==> config.mk <==
export PLATFORM = ihp-sg13g2
export DESIGN_NAME = velocity_cell_writer
export DESIGN_NICKNAME = d
export VERILOG_FILES = /design/src/rtl/velocity_cell_writer.sv
export SDC_FILE = /design/constraint.sdc
export NUM_CORES = 1
export LEC_CHECK = 0
export ABC_AREA = 1
export ABC_CLOCK_PERIOD_IN_PS = 1660
export BUFFER_PORTS_ARGS = -buffer_cell sg13g2_buf_2
export CELL_PAD_IN_SITES_DETAIL_PLACEMENT = 1
export CELL_PAD_IN_SITES_GLOBAL_PLACEMENT = 1
export CORE_MARGIN = 22
export CORE_UTILIZATION = 41
export CTS_BUF_LIST = sg13g2_buf_4
export DETAILED_ROUTE_END_ITERATION = 10
export PLACE_DENSITY_LB_ADDON = 0.1
export RECOVER_POWER = 100
export SETUP_SLACK_MARGIN = 0.02
export SYNTH_ARGS = -nofsm -noshare
export SYNTH_HDL_FRONTEND = slang
export SYNTH_SLANG_ARGS = --single-unit
export TNS_END_PERCENT = 100
==> constraint.sdc <==
create_clock -name clk -period 1.66 [get_ports clk]
set_input_delay 0.332 -clock clk [delete_from_list [all_inputs] [get_ports clk]]
set_output_delay 0.332 -clock clk [all_outputs]
set_load 0.03 [all_outputs]
==> src/rtl/velocity_cell_writer.sv <==
// ============================================================================
// velocity_cell_writer
// ----------------------------------------------------------------------------
// Write-side initiator for one velocity cell memory. This memory is a
// single-port RAM with a 1-cycle read latency. The block sits between the
// motion-update pipeline and the velocity_x_y_z cell RAM.
//
// One pass writes one cell:
//   - The updated {vz,vy,vx} records arrive on a valid/ready stream.
//   - They are packed into RAM addresses 1..N.
//   - The particle count N is then written to address 0.
//
// Optional build feature (macro VEL_WB_ZERO_FILL_EN):
//   When this macro is defined, the block writes zeros to the unused words
//   N+1..PARTICLE_NUM-1. It does this before the count write.
//   When the macro is undefined, stale words above N are left in the RAM.
//
// Ports
//   clk            in   1           single clock, rising edge
//   rst            in   1           synchronous, active-high reset
//   start          in   1           begin a cell pass (honoured only in IDLE)
//   cell_empty     in   1           sampled with start: cell has no particles
//   in_valid       in   1           record valid
//   in_ready       out  1           writer accepts a record
//   in_data        in   DATA_WIDTH  velocity record {vz,vy,vx}
//   in_last        in   1           last record of the cell (with in_valid)
//   ram_address    out  ADDR_WIDTH  RAM address (registered)
//   ram_data       out  DATA_WIDTH  RAM write data (registered)
//   ram_wren       out  1           RAM write enable (registered)
//   ram_rden       out  1           RAM read enable, always 0
//   busy           out  1           pass in progress
//   done           out  1           one-cycle pulse, pass complete
//   particle_count out  ADDR_WIDTH  records written in current/last pass
//   overflow       out  1           sticky until next start: records dropped
//   dbg_state      out  3           current FSM state encoding
//
// Stream contract:
//   A record transfers in every cycle where in_valid & in_ready is 1.
//   in_ready never depends on in_valid. A producer may hold in_valid high
//   with stable in_data and in_last until it sees the transfer.
//   in_last is only meaningful in a transfer cycle.
// ============================================================================
module velocity_cell_writer #(
    parameter int DATA_WIDTH   = 96,
    parameter int PARTICLE_NUM = 220,
    parameter int ADDR_WIDTH   = 8
) (
    input  logic                  clk,
    input  logic                  rst,
    input  logic                  start,
    input  logic                  cell_empty,
    input  logic                  in_valid,
    output logic                  in_ready,
    input  logic [DATA_WIDTH-1:0] in_data,
    input  logic                  in_last,
    output logic [ADDR_WIDTH-1:0] ram_address,
    output logic [DATA_WIDTH-1:0] ram_data,
    output logic                  ram_wren,
    output logic                  ram_rden,
    output logic                  busy,
    output logic                  done,
    output logic [ADDR_WIDTH-1:0] particle_count,
    output logic                  overflow,
    output logic [2:0]            dbg_state
);

    // Each state names what is visible on the RAM port during that cycle.
    //
    // STREAM  : records are accepted. Including the drain cycle, the RAM port
    //           shows their writes one cycle after the transfer.
    // ZERO_FILL: a zero write to an unused word is on the RAM port.
    // WRITE_COUNT: the count write to address 0 is on the RAM port.
    // DONE    : the done pulse.
    //
    // All RAM-port values are issued one cycle ahead and are held in
    // registers.
    typedef enum logic [2:0] {
        S_IDLE        = 3'd0,
        S_STREAM      = 3'd1,
        S_ZERO_FILL   = 3'd2,
        S_WRITE_COUNT = 3'd3,
        S_DONE        = 3'd4
    } state_t;

    localparam logic [ADDR_WIDTH-1:0] L_PTR_ONE = ADDR_WIDTH'(1);
    localparam logic [ADDR_WIDTH-1:0] L_PTR_MAX = ADDR_WIDTH'(PARTICLE_NUM);

    state_t                  r_state;
    state_t                  w_state_nxt;

    logic [ADDR_WIDTH-1:0]   r_wr_ptr;
    logic [ADDR_WIDTH-1:0]   r_count;
    logic                    r_overflow;

    // r_drain marks the cycle right after the last transfer.
    // In that cycle in_ready is low and the record write is on the RAM port.
    logic                    r_drain;
    logic                    r_ram_wren;
    logic [ADDR_WIDTH-1:0]   r_ram_address;
    logic [DATA_WIDTH-1:0]   r_ram_data;

    logic [ADDR_WIDTH-1:0]   w_ptr_nxt;
    logic [ADDR_WIDTH-1:0]   w_count_nxt;
    logic                    w_overflow_nxt;
    logic                    w_drain_nxt;
    logic                    w_wren_nxt;
    logic [ADDR_WIDTH-1:0]   w_addr_nxt;
    logic [DATA_WIDTH-1:0]   w_data_nxt;

    logic                    w_in_ready;
    logic                    w_handshake;
    logic [DATA_WIDTH-1:0]   w_count_word;

    assign w_in_ready   = (r_state == S_STREAM) && !r_drain;
    assign w_handshake  = in_valid && w_in_ready;
    assign w_count_word = {{(DATA_WIDTH-ADDR_WIDTH){1'b0}}, r_count};

    // ------------------------------------------------------------------
    // State register
    // ------------------------------------------------------------------
    always_ff @(posedge clk) begin
        if (rst) begin
            r_state <= S_IDLE;
        end else begin
            r_state <= w_state_nxt;
        end
    end

    // ------------------------------------------------------------------
    // Next state and next RAM-port / datapath values
    // ------------------------------------------------------------------
    always_comb begin
        w_state_nxt    = r_state;
        w_ptr_nxt      = r_wr_ptr;
        w_count_nxt    = r_count;
        w_overflow_nxt = r_overflow;
        w_drain_nxt    = r_drain;
        w_wren_nxt     = 1'b0;
        w_addr_nxt     = r_ram_address;
        w_data_nxt     = r_ram_data;

        case (r_state)
            S_IDLE: begin
                if (start) begin
                    w_count_nxt    = '0;
                    w_overflow_nxt = 1'b0;
                    w_ptr_nxt      = L_PTR_ONE;
                    w_drain_nxt    = 1'b0;
                    if (!cell_empty) begin
                        w_state_nxt = S_STREAM;
                    end else begin
`ifdef VEL_WB_ZERO_FILL_EN
                        // An empty cell fills words 1..PARTICLE_NUM-1 first.
                        if (L_PTR_ONE < L_PTR_MAX) begin
                            w_wren_nxt  = 1'b1;
                            w_addr_nxt  = L_PTR_ONE;
                            w_data_nxt  = '0;
                            w_ptr_nxt   = L_PTR_ONE + L_PTR_ONE;
                            w_state_nxt = S_ZERO_FILL;
                        end else begin
                            w_wren_nxt  = 1'b1;
                            w_addr_nxt  = '0;
                            w_data_nxt  = '0;
                            w_state_nxt = S_WRITE_COUNT;
                        end
`else
                        // The count is zero, so the count write goes out
                        // right away.
                        w_wren_nxt  = 1'b1;
                        w_addr_nxt  = '0;
                        w_data_nxt  = '0;
                        w_state_nxt = S_WRITE_COUNT;
`endif
                    end
                end
            end

            S_STREAM: begin
                if (r_drain) begin
                    // The last record's write is on the port this cycle.
                    // Issue the next write behind it.
                    w_drain_nxt = 1'b0;
`ifdef VEL_WB_ZERO_FILL_EN
                    // r_wr_ptr is count+1 here, which is the first unused
                    // word.
                    if (r_wr_ptr < L_PTR_MAX) begin
                        w_wren_nxt  = 1'b1;
                        w_addr_nxt  = r_wr_ptr;
                        w_data_nxt  = '0;
                        w_ptr_nxt   = r_wr_ptr + L_PTR_ONE;
                        w_state_nxt = S_ZERO_FILL;
                    end else begin
                        w_wren_nxt  = 1'b1;
                        w_addr_nxt  = '0;
                        w_data_nxt  = w_count_word;
                        w_state_nxt = S_WRITE_COUNT;
                    end
`else
                    w_wren_nxt  = 1'b1;
                    w_addr_nxt  = '0;
                    w_data_nxt  = w_count_word;
                    w_state_nxt = S_WRITE_COUNT;
`endif
                end else if (w_handshake) begin
                    // When the pointer has reached PARTICLE_NUM, the RAM is
                    // full. The record is still accepted, so the producer can
                    // drain to in_last, but it is dropped.
                    if (r_wr_ptr != L_PTR_MAX) begin
                        w_wren_nxt  = 1'b1;
                        w_addr_nxt  = r_wr_ptr;
                        w_data_nxt  = in_data;
                        w_ptr_nxt   = r_wr_ptr + L_PTR_ONE;
                        w_count_nxt = r_count + L_PTR_ONE;
                    end else begin
                        w_overflow_nxt = 1'b1;
                    end
                    if (in_last) begin
                        w_drain_nxt = 1'b1;
                    end
                end
            end

`ifdef VEL_WB_ZERO_FILL_EN
            S_ZERO_FILL: begin
                if (r_wr_ptr < L_PTR_MAX) begin
                    w_wren_nxt = 1'b1;
                    w_addr_nxt = r_wr_ptr;
                    w_data_nxt = '0;
                    w_ptr_nxt  = r_wr_ptr + L_PTR_ONE;
                end else begin
                    w_wren_nxt  = 1'b1;
                    w_addr_nxt  = '0;
                    w_data_nxt  = w_count_word;
                    w_state_nxt = S_WRITE_COUNT;
                end
            end
`endif

            S_WRITE_COUNT: begin
                w_state_nxt = S_DONE;
            end

            S_DONE: begin
                w_state_nxt = S_IDLE;
            end

            default: begin
                w_state_nxt = S_IDLE;
            end
        endcase
    end

    // ------------------------------------------------------------------
    // Datapath and RAM-port registers
    // ------------------------------------------------------------------
    always_ff @(posedge clk) begin
        if (rst) begin
            r_wr_ptr      <= L_PTR_ONE;
            r_count       <= '0;
            r_overflow    <= 1'b0;
            r_drain       <= 1'b0;
            r_ram_wren    <= 1'b0;
            r_ram_address <= '0;
            r_ram_data    <= '0;
        end else begin
            r_wr_ptr      <= w_ptr_nxt;
            r_count       <= w_count_nxt;
            r_overflow    <= w_overflow_nxt;
            r_drain       <= w_drain_nxt;
            r_ram_wren    <= w_wren_nxt;
            r_ram_address <= w_addr_nxt;
            r_ram_data    <= w_data_nxt;
        end
    end

    assign in_ready       = w_in_ready;
    assign ram_address    = r_ram_address;
    assign ram_data       = r_ram_data;
    assign ram_wren       = r_ram_wren;
    assign ram_rden       = 1'b0;
    assign busy           = (r_state == S_STREAM) || (r_state == S_ZERO_FILL) ||
                            (r_state == S_WRITE_COUNT);
    assign done           = (r_state == S_DONE);
    assign particle_count = r_count;
    assign overflow       = r_overflow;
    assign dbg_state      = r_state;

endmodule

==> results.py, run 1 <==
metrics = {
    "logic_synthesis": {
        "syn_avg_cell_area_um2": 13.8,
        "synthCells": 909,
        "synth_area_mm2": 0.0125,
        "ys_ff_latch": 126,
        "ys.flop_type": "dfrbpq_1",
        "ys_seq_area_frac": 0.493,
        "yosys_warnings": 1,
        "synth.distinct_cells": 27,
    },
    "global_routing": {
        "grt_antenna_before_repair": 0,
        "grt_pass1_vias": 7108,
        "grt_pass1_wl_mm": 49.1,
        "overflow": 0,
        "grt_max_degree": 17,
        "track_usage": 0.0906,
    },
    "cts": {
        "cts_made_buffers": 49,
        "insertion_delay_ps": 390,
        "cts-htree-levels": 5,
        "clockBufferDepth": 3,
        "clk_pin_slew_ps": 40,
        "cts_tree": "done",
        "cts_sinks": 126,
        "clock-root-buffer": "buf_4",
    },
    "timing": {
        "slew_viol_final": 0,
        "grt_setup_unrepaired": "true",
        "layout_min_cycle_time_ps": 1520,
        "max-slew-margin-rel": 0.921,
        "skew_ps": 7.94,
        "fin_crit_sh": 0.917,
        "worst_hold_slack_ps": 153,
        "fmax_ghz": 0.657,
        "timing_worst_slew_pin_value_ps": 198,
        "drv_fanout": 1,
        "finalHoldViolations": 0,
        "finalSetupViolations": 0,
    },
    "die": {
        "die_x_um": 219,
        "die_h_um": 219,
        "core_area_mm2": 0.0303,
        "n_tap_cell": 0,
        "start_util": 0.413,
        "row_count": 46,
        "io_pins": 223,
        "die-area_mm2": 0.0478,
    },
    "routing": {
        "wl_mm": 32.7,
        "drt_iter0_drc": 209,
        "remaining_drc_errors": 0,
        "wire_per_inst_um": 24.1,
        "dr_total_vias": 6574,
        "dr.pass1.iters": 4,
        "postRouteAntennaNets": 0,
        "routed_via_density": 4.83,
    },
    "run_status": {
        "violations": "max-fanout violations",
        "status": "complete, but fails checks",
    },
    "setup_path": {
        "path_max_fanout": 7,
        "cp_top_family": "buffers and inverters",
        "cp.arrival_ps": 1190,
        "max_stage_delay_ps": 210,
        "crit_type": "reg -> out",
        "cp.required_ps": 1330,
        "crit_buf_inv": 3,
        "crit_path_end_kind": "output pin",
        "cp_cell_sequence": "nor2_2, nand3_1, inv_2, buf_8, buf_2",
        "cp_slowest_cell": "dfrbpq_1",
        "startpoint_type": "flip-flop",
    },
    "placed_design": {
        "port_buffers": 221,
        "dp_hpwl_mm": 26.7,
        "place_congestion": 0.573,
        "place_inst": 1304,
    },
    "layout": {
        "nets": 1462,
        "area.growth.synth_to_final_pct": 31.9,
        "fill_cells": 2277,
        "layout_commonest_cell": "nand2_1",
        "drive_above_1_share": 0.226,
        "final_cell_mix": "334 x nand2_1, 242 x buf_2, 126 x tiehi, 125 x dfrbpq_1, 111 x nor2b_1",
        "final_util": 0.545,
        "final_cells": 1360,
        "antennaDiodeCount": 0,
    },
    "power": {
        "ir_drop_v": 0.00969,
        "powerDensity_mw_per_mm2": 480,
        "p_leak_nw": 801,
    },
    "min_path": {
        "hold_path.class": "in -> reg",
    },
    "flow_run": {
        "max_cap_viol_count": 0,
    },
}
metal layers:
metal   GRT usage  vias to the layer above  wire length, um
Metal2      0.237                     2881            18700
Metal1          -                     3649                -
Metal5          0                        -                0
Metal4          0                        0              306
Metal3      0.137                       44            13700
tightest hold or removal path: stages:
cell,delay [ps]
buf_2,60
a22oi_1,70
nor2_1,40
logic make-up after synthesis:
kind of cell              synth area share
xor gates and xnor gates           0.00232
buffers and inverters               0.0910
DFF                                  0.493
other                              0.00116
AOI/OAI and AO/OA                   0.0175
and+or+nand+nor                      0.395
synth_stat cells, drive strengths merged, types with 2 or more instances:
| library cell | instances | area (um2) |
|---|---|---|
| nand2 | 338 | 2460 |
| dfrbpq | 126 | 6170 |
| nor2b | 112 | 1020 |
| inv | 92 | 503 |
| nand3 | 76 | 689 |
| buf | 63 | 637 |
| nand3b | 33 | 419 |
| nor2 | 22 | 163 |
| o21ai | 12 | 109 |
| a21oi | 11 | 99.8 |
| nor3 | 7 | 63.5 |
| nand2b | 6 | 54.4 |
| nor4 | 3 | 32.7 |
| and3 | 2 | 25.4 |
repair_timing:
action	in CTS	in global routing
gates resized for setup	1	16
gates cloned	0	0
hold buffers	0	0
setup buffers	0	6
pin swaps	0	3
setup endpoints to repair	1	84
final cells by class:
cell class	count	area, um2	share of cell area
repair buffers	338	3000	0.181
multi-input cells	626	5190	0.315
inverters	92	504	0.0305
clock buffers	49	711	0.0431
flip-flops and latches	126	6170	0.374
tie cells	127	922	0.0558
clock inverters	2	10.9	0.000659
final timing paths:
kind | endpoint | cells past startpoint | startpoint | slack, ps
hold reg to reg | overflow | 2 | overflow | 300
setup / recovery | in_ready | 5 | dbg_state[1] | 140
setup reg to reg | ram_data[43] | 11 | dbg_state[1] | 140
hold / removal | r_drain | 3 | in_last | 150
through the flow:
step / setup TNS, ps / setup WS, ps / power [W] / cell area (um2)
floorplan: 0 / 289 / 0.00550 / 13400
global placement: 0 / 130 / 0.00602 / 15700
detailed placement: 0 / 78.5 / 0.00604 / 15700
CTS: 0 / 26.6 / 0.00797 / 16400
global route: -79.6 / -18.9 / 0.00830 / 16500
finish: 0 / 138 / 0.00792 / 16500
registers in the layout (all words and copies together) (netlist names):
| register | flops |
|---|---|
| dbg_state | 3 |
| overflow | 1 |
| particle_count | 8 |
| r_drain | 1 |
| r_wr_ptr | 8 |
| ram_address | 8 |
| ram_data | 96 |
| ram_wren | 1 |
report_power, final:
part / internal [W] / switching [W] / total [W]
Sequential: 0.00444 / 0.0000899 / 0.00453
Clock: 0.00108 / 0.000836 / 0.00191
Combinational: 0.000616 / 0.000858 / 0.00147
Power figures use the tool's default switching activity.
==> inputs of run 2 (changes only) <==
--- a/config.mk
+++ b/config.mk
@@ -14,7 +14,7 @@
 export CORE_UTILIZATION = 41
 export CTS_BUF_LIST = sg13g2_buf_4
 export DETAILED_ROUTE_END_ITERATION = 10
-export PLACE_DENSITY_LB_ADDON = 0.1
+export PLACE_DENSITY_LB_ADDON = 0.08
 export RECOVER_POWER = 100
 export SETUP_SLACK_MARGIN = 0.02
 export SYNTH_ARGS = -nofsm -noshare
==> results.py, run 2 (same netlist as run 1, synthesis figures left out) <==
metrics = {
    "global_routing": {
        "grt_pass1_wl_mm": 50.4,
        "grt_max_degree": 17,
        "track_usage": 0.0924,
        "grt_antenna_before_repair": 0,
        "overflow": 0,
        "grt_pass1_vias": 7161,
    },
    "timing": {
        "timing_worst_slew_pin_value_ps": 248,
        "slew_viol_final": 0,
        "skew_ps": 9.54,
        "max-slew-margin-rel": 0.901,
        "grt_setup_unrepaired": "false",
        "layout_min_cycle_time_ps": 1540,
        "fin_crit_sh": 0.927,
        "fmax_ghz": 0.650,
        "worst_hold_slack_ps": 124,
        "finalHoldViolations": 0,
        "fin_setup_tns_ps": 0,
        "drv_fanout": 1,
        "finalSetupViolations": 0,
    },
    "layout": {
        "drive_above_1_share": 0.136,
        "nets": 1450,
        "layout_commonest_cell": "nand2_1",
        "area.growth.synth_to_final_pct": 29.5,
        "antennaDiodeCount": 0,
        "fill_cells": 2281,
        "final_cell_mix": "336 x nand2_1, 198 x buf_1, 126 x dfrbpq_1, 126 x tiehi, 119 x buf_2",
        "largest_reg_flops": 96,
    },
    "setup_path": {
        "cp.required_ps": 1330,
        "crit_type": "reg -> out",
        "cp_slowest_cell": "dfrbpq_1",
        "startpoint_type": "flip-flop",
        "crit_path_end_kind": "output pin",
        "cp.arrival_ps": 1210,
        "crit_start": "dbg_state[2]",
        "max_stage_delay_ps": 230,
        "r2r-start": "dbg_state[2]",
        "path_max_fanout": 8,
        "cp_top_family": "buffers and inverters",
        "cp_cell_sequence": "nor2_2, nand3_1, inv_2, buf_2, buf_1",
        "crit_buf_inv": 3,
    },
    "cts": {
        "clockBufferDepth": 3,
        "clk_pin_slew_ps": 40,
        "cts_tree": "done",
        "cts_sinks": 126,
        "cts.hold.buffers_added": 0,
        "insertion_delay_ps": 400,
        "cts_made_buffers": 49,
        "cts-htree-levels": 5,
        "clock-root-buffer": "buf_4",
    },
    "flow_run": {
        "max_cap_viol_count": 0,
    },
    "routing": {
        "wl_metal3_mm": 13.8,
        "drt_iter0_drc": 215,
        "dr_total_vias": 6640,
        "wire_per_inst_um": 24.4,
        "dr.pass1.iters": 4,
        "routed_via_density": 4.93,
        "routedLengthmetal2_mm": 18.8,
        "remaining_drc_errors": 0,
        "postRouteAntennaNets": 0,
        "wl_metal4_um": 350,
        "wl_mm": 32.9,
    },
    "die": {
        "core_area_mm2": 0.0303,
        "die-area_mm2": 0.0478,
        "die_h_um": 219,
        "die_x_um": 219,
        "io_pins": 223,
        "n_tap_cell": 0,
        "start_util": 0.413,
        "row_count": 46,
    },
    "min_path": {
        "hold_start": "rst",
        "hold_path.class": "in -> reg",
    },
    "run_status": {
        "violations": "max-fanout violations",
        "status": "complete, but fails checks",
    },
    "power": {
        "powerDensity_mw_per_mm2": 486,
        "ir_drop_v": 0.00974,
        "p_total_w": 0.00788,
        "p_leak_nw": 815,
    },
    "placed_design": {
        "dp_hpwl_mm": 26.8,
        "port_buffers": 221,
        "place_congestion": 0.572,
    },
}
run 2: cell types whose count changed in the layout (fill, tap and decap cells not counted):
cell	before	now
buf_2	242	119
buf_1	88	198
nand2_1	334	336
nand2_2	4	2
buf_8	5	6
dfrbpq_1	125	126
dfrbpq_2	1	0
run 2: worst paths after layout:
path / to / slack (ps) / depth (start not counted)
setup / recovery: in_ready / 120 / 5
hold / removal: dbg_state[0] / 120 / 2
setup reg to reg: ram_data[6] / 150 / 13
hold reg to reg: overflow / 310 / 2
run 2: area by class of cell:
| class | count | area [um2] | area share |
|---|---|---|---|
| flip-flops and latches | 126 | 6170 | 0.381 |
| clock inverters | 2 | 10.9 | 0.000672 |
| inverters | 92 | 504 | 0.0311 |
| clock buffers | 49 | 711 | 0.0439 |
| tie cells | 127 | 922 | 0.0569 |
| repair buffers | 326 | 2700 | 0.167 |
| multi-input cells | 626 | 5190 | 0.320 |
run 2: worst register-to-register path, stage delays in order (launching register included):
cell and delay [ps]:
dfrbpq_1 230, nor2_2 80, nand3_1 130, buf_1 110, nor2b_2 80, nand2_2 60
nand2_1 40, nand2_1 90, buf_4 120, buf_1 120, buf_2 150, nand3_1 60
nand2_1 60, nor2b_1 60
run 2: routing by layer:
layer | up-vias | part of all wire | GRT usage
Metal5 | - | 0 | 0
Metal4 | 0 | 0.011 | 0
Metal3 | 49 | 0.42 | 0.136
Metal2 | 2963 | 0.57 | 0.246
Metal1 | 3628 | - | -
run 2: power breakdown:
part,internal [W],switching [W]
clock,0.00108,0.000858
sequential,0.00444,0.0000895
combinational,0.000558,0.000855
run 2: timing repair:
item | CTS | global route
setup buffers | 3 | 2
endpoints found under the setup margin | 1 | 59
pin swaps | 2 | 0
resized for setup | 2 | 9
run 2: through the flow:
step / std cells / instance area, um2 / setup slack [ps] / utilization
2_1_floorplan: 1034 / 13400 / 289 / -
3_3_place_gp: 1292 / 15700 / 171 / 0.517
3_5_place_dp: 1292 / 15700 / 123 / 0.517
4_1_cts: 1346 / 16400 / 103 / 0.542
5_1_grt: 1348 / 16200 / 13.4 / 0.535
6_report: 1348 / 16200 / 121 / 0.535
==> inputs of run 3 (changes only) <==
--- a/config.mk
+++ b/config.mk
@@ -5,7 +5,6 @@
 export SDC_FILE = /design/constraint.sdc
 export NUM_CORES = 1
 export LEC_CHECK = 0
-export ABC_AREA = 1
 export ABC_CLOCK_PERIOD_IN_PS = 1660
 export BUFFER_PORTS_ARGS = -buffer_cell sg13g2_buf_2
 export CELL_PAD_IN_SITES_DETAIL_PLACEMENT = 1
==> results.py, run 3 <==
metrics = {
    "setup_path": {
        "r2r_setup_slack_ps": 160,
        "cp.required_ps": 1920,
        "reg2reg_to": "ram_data[65]",
        "crit_start": "dbg_state[2]",
        "crit_end": "ram_data[65]",
        "crit_path_end_kind": "flip-flop",
        "startpoint_type": "flip-flop",
        "crit_cells": 8,
        "critPathMostFrequentCell": "buf_8",
        "crit_buf_inv": 3,
        "path_max_fanout": 8,
        "r2r_cells": 8,
        "max_stage_delay_ps": 240,
        "cp.arrival_ps": 1760,
        "r2r-start": "dbg_state[2]",
        "cp_slowest_cell": "dfrbpq_1",
        "cp_cell_sequence": "nor2_1, and2_1, a21o_1, buf_8, buf_8, buf_1, nand3_1, o21ai_1",
        "cp_top_family": "simple AND/OR/NAND/NOR gates",
        "crit_type": "reg -> reg",
    },
    "global_routing": {
        "grt_pass1_vias": 5994,
        "grt_antenna_before_repair": 0,
        "grt_max_degree": 17,
        "overflow": 0,
        "grt_pass1_wl_mm": 43.4,
        "track_usage": 0.0906,
    },
    "power": {
        "clkPwrFrac": 0.282,
        "powerDensity_mw_per_mm2": 474,
        "p_total_w": 0.00674,
        "seqPwrFrac": 0.629,
        "p_switching_w": 0.00125,
        "ir_drop_v": 0.0102,
        "swShare": 0.185,
        "p_leak_nw": 682,
        "comb_power_share": 0.089,
        "internal-power_w": 0.00549,
    },
    "logic_synthesis": {
        "synthMuxAreaShare": 0.0133,
        "ys_seq_area_frac": 0.565,
        "synth_area_leaders": "dfrbpq_1 57%, nand3_1 10%, o21ai_1 8.5%",
        "yosys_warnings": 1,
        "synth_top_area_frac": 0.565,
        "synth_xor_area_frac": 0.00266,
        "ys_ff_latch": 126,
        "synth_commonest_cells": "126 x dfrbpq_1, 120 x nand3_1, 116 x nand2_1, 102 x o21ai_1, 23 x buf_1",
        "synth_comb_area_leader": "simple AND/OR/NAND/NOR gates",
        "yosys.area_share.simple": 0.225,
        "synth.distinct_cells": 33,
        "synth_area_mm2": 0.0109,
        "synth_compound_area_frac": 0.108,
        "ys.flop_type": "dfrbpq_1",
        "syn_avg_cell_area_um2": 17.7,
        "synth_largest_area_cell": "dfrbpq_1",
        "synthCells": 618,
        "synth_most_common_cell": "dfrbpq_1",
    },
    "layout": {
        "final_util": 0.550,
        "largest_reg_flops": 96,
        "layout_commonest_cell": "buf_1",
        "area.growth.synth_to_final_pct": 30.2,
        "antennaDiodeCount": 0,
        "final_cell_mix": "183 x buf_1, 126 x dfrbpq_1, 126 x tiehi, 120 x nand3_1, 116 x nand2_1",
        "nets": 1140,
        "drive_above_1_share": 0.166,
    },
    "routing": {
        "wire_per_inst_um": 28.1,
        "dr_total_vias": 5502,
        "dr.pass1.iters": 4,
        "drt_iter0_drc": 214,
        "routed_via_density": 5.30,
        "remaining_drc_errors": 0,
        "postRouteAntennaNets": 0,
        "wl_mm": 29.1,
    },
    "die": {
        "io_pins": 223,
        "die-area_mm2": 0.0429,
        "die_x_um": 207,
        "die_h_um": 207,
        "row_count": 42,
        "core_area_mm2": 0.0258,
        "n_tap_cell": 0,
        "start_util": 0.423,
    },
    "run_status": {
        "status": "complete, but fails checks",
        "violations": "max-fanout violations",
    },
    "timing": {
        "finalHoldViolations": 0,
        "skew_ps": 13.9,
        "fmax_ghz": 0.668,
        "slew_viol_final": 0,
        "grt_setup_unrepaired": "false",
        "fin_crit_sh": 0.902,
        "finalSetupViolations": 0,
        "fin_setup_tns_ps": 0,
        "layout_min_cycle_time_ps": 1500,
        "drv_fanout": 1,
        "max-slew-margin-rel": 0.911,
        "setup_slack_ps": 162,
        "timing_worst_slew_pin_value_ps": 224,
    },
    "cts": {
        "cts_sinks": 126,
        "clock-root-buffer": "buf_4",
        "cts_tree": "done",
        "clk_pin_slew_ps": 40,
        "post_cts_resized": 0,
        "cts.hold.buffers_added": 0,
        "clockBufferDepth": 3,
        "cts_made_buffers": 49,
        "cts-htree-levels": 5,
        "postCtsSetupBuffers": 0,
        "insertion_delay_ps": 390,
    },
    "placed_design": {
        "pre_cts_ws_ps": 139,
        "port_buffers": 221,
        "dp_hpwl_mm": 23.8,
        "place_congestion": 0.577,
    },
    "min_path": {
        "hold_path.class": "in -> reg",
    },
    "flow_run": {
        "max_cap_viol_count": 0,
    },
}
run 3: cell types whose count changed after synthesis, moves of 6 or more:
| cell | change |
|---|---|
| nand3_1 | +44 |
| a21oi_1 | +9 |
| inv_1 | -85 |
| nand2_1 | -219 |
| buf_1 | -18 |
| nand3b_1 | -29 |
| nor2b_1 | -109 |
| or3_1 | +6 |
| buf_8 | +12 |
| o21ai_1 | +90 |
| and2_1 | +7 |
| nor2_1 | -9 |
| mux2_1 | +8 |
run 3: how the worst min path moves through the flow:
| stage | start | endpoint | slack [ps] | cells past startpoint |
|---|---|---|---|---|
| global placement | ram_data[48] | ram_data[48] | 280 | 2 |
| global route | in_data[47] | ram_data[47] | 60 | 3 |
| detailed placement | ram_data[32] | ram_data[32] | 290 | 2 |
| floorplan | r_wr_ptr[4] | r_wr_ptr[4] | 280 | 2 |
| finish | in_data[47] | ram_data[47] | 100 | 3 |
| CTS | in_data[47] | ram_data[47] | 80 | 3 |
run 3: logic make-up (layout without fill, tap and decap cells):
family	after synthesis	after routing
AND/OR/NAND/NOR	289	289
AO/OA/AOI/OAI	127	127
flip-flops	126	126
buffers and inverters	64	359
multiplexers	8	8
other	2	127
XOR/XNOR	2	2
run 3: area by class of cell:
type	instances	area [um2]
clock buffer	49	711
clock inverter	2	10.9
fill	1864	11600
inverter	6	32.7
multi-input combinational	426	3800
sequential	126	6170
tie	127	922
timing repair buffer	302	2570
run 3: worst register-to-register path: stages, from the launching register on:
cell and delay, ps:
dfrbpq_1 240, nor2_1 170, and2_1 140, a21o_1 240, buf_8 150, buf_8 90
buf_1 150, nand3_1 140, o21ai_1 60
run 3: power groups by stage:
stage | Clock [W] | Combinational (W) | Sequential [W]
2_1_floorplan | 0 | 0.000364 | 0.00434
3_5_place_dp | 0 | 0.000623 | 0.00428
4_1_cts | 0.00194 | 0.000628 | 0.00424
5_1_grt | 0.00209 | 0.000659 | 0.00424
6_report | 0.00190 | 0.000601 | 0.00424
3_3_place_gp | 0 | 0.000610 | 0.00428
run 3: per-layer routing:
layer   wire length (um)  GRT usage  vias to the layer above  share of wire
Metal5                 0          0                        -              0
Metal4               198          0                        0         0.0068
Metal3             12800      0.139                       41           0.44
Metal2             16100      0.234                     2527           0.55
Metal1                 -          -                     2934              -
run 3: stage by stage:
| step | hold slack [ps] | std cells | cell area (um2) |
|---|---|---|---|
| 6_report | 104 | 1038 | 14200 |
| 5_1_grt | 62.8 | 1038 | 14200 |
| 4_1_cts | 84.7 | 1038 | 14500 |
| 3_5_place_dp | 286 | 987 | 13800 |
| 3_3_place_gp | 280 | 987 | 13800 |
| 2_1_floorplan | 283 | 743 | 11800 |
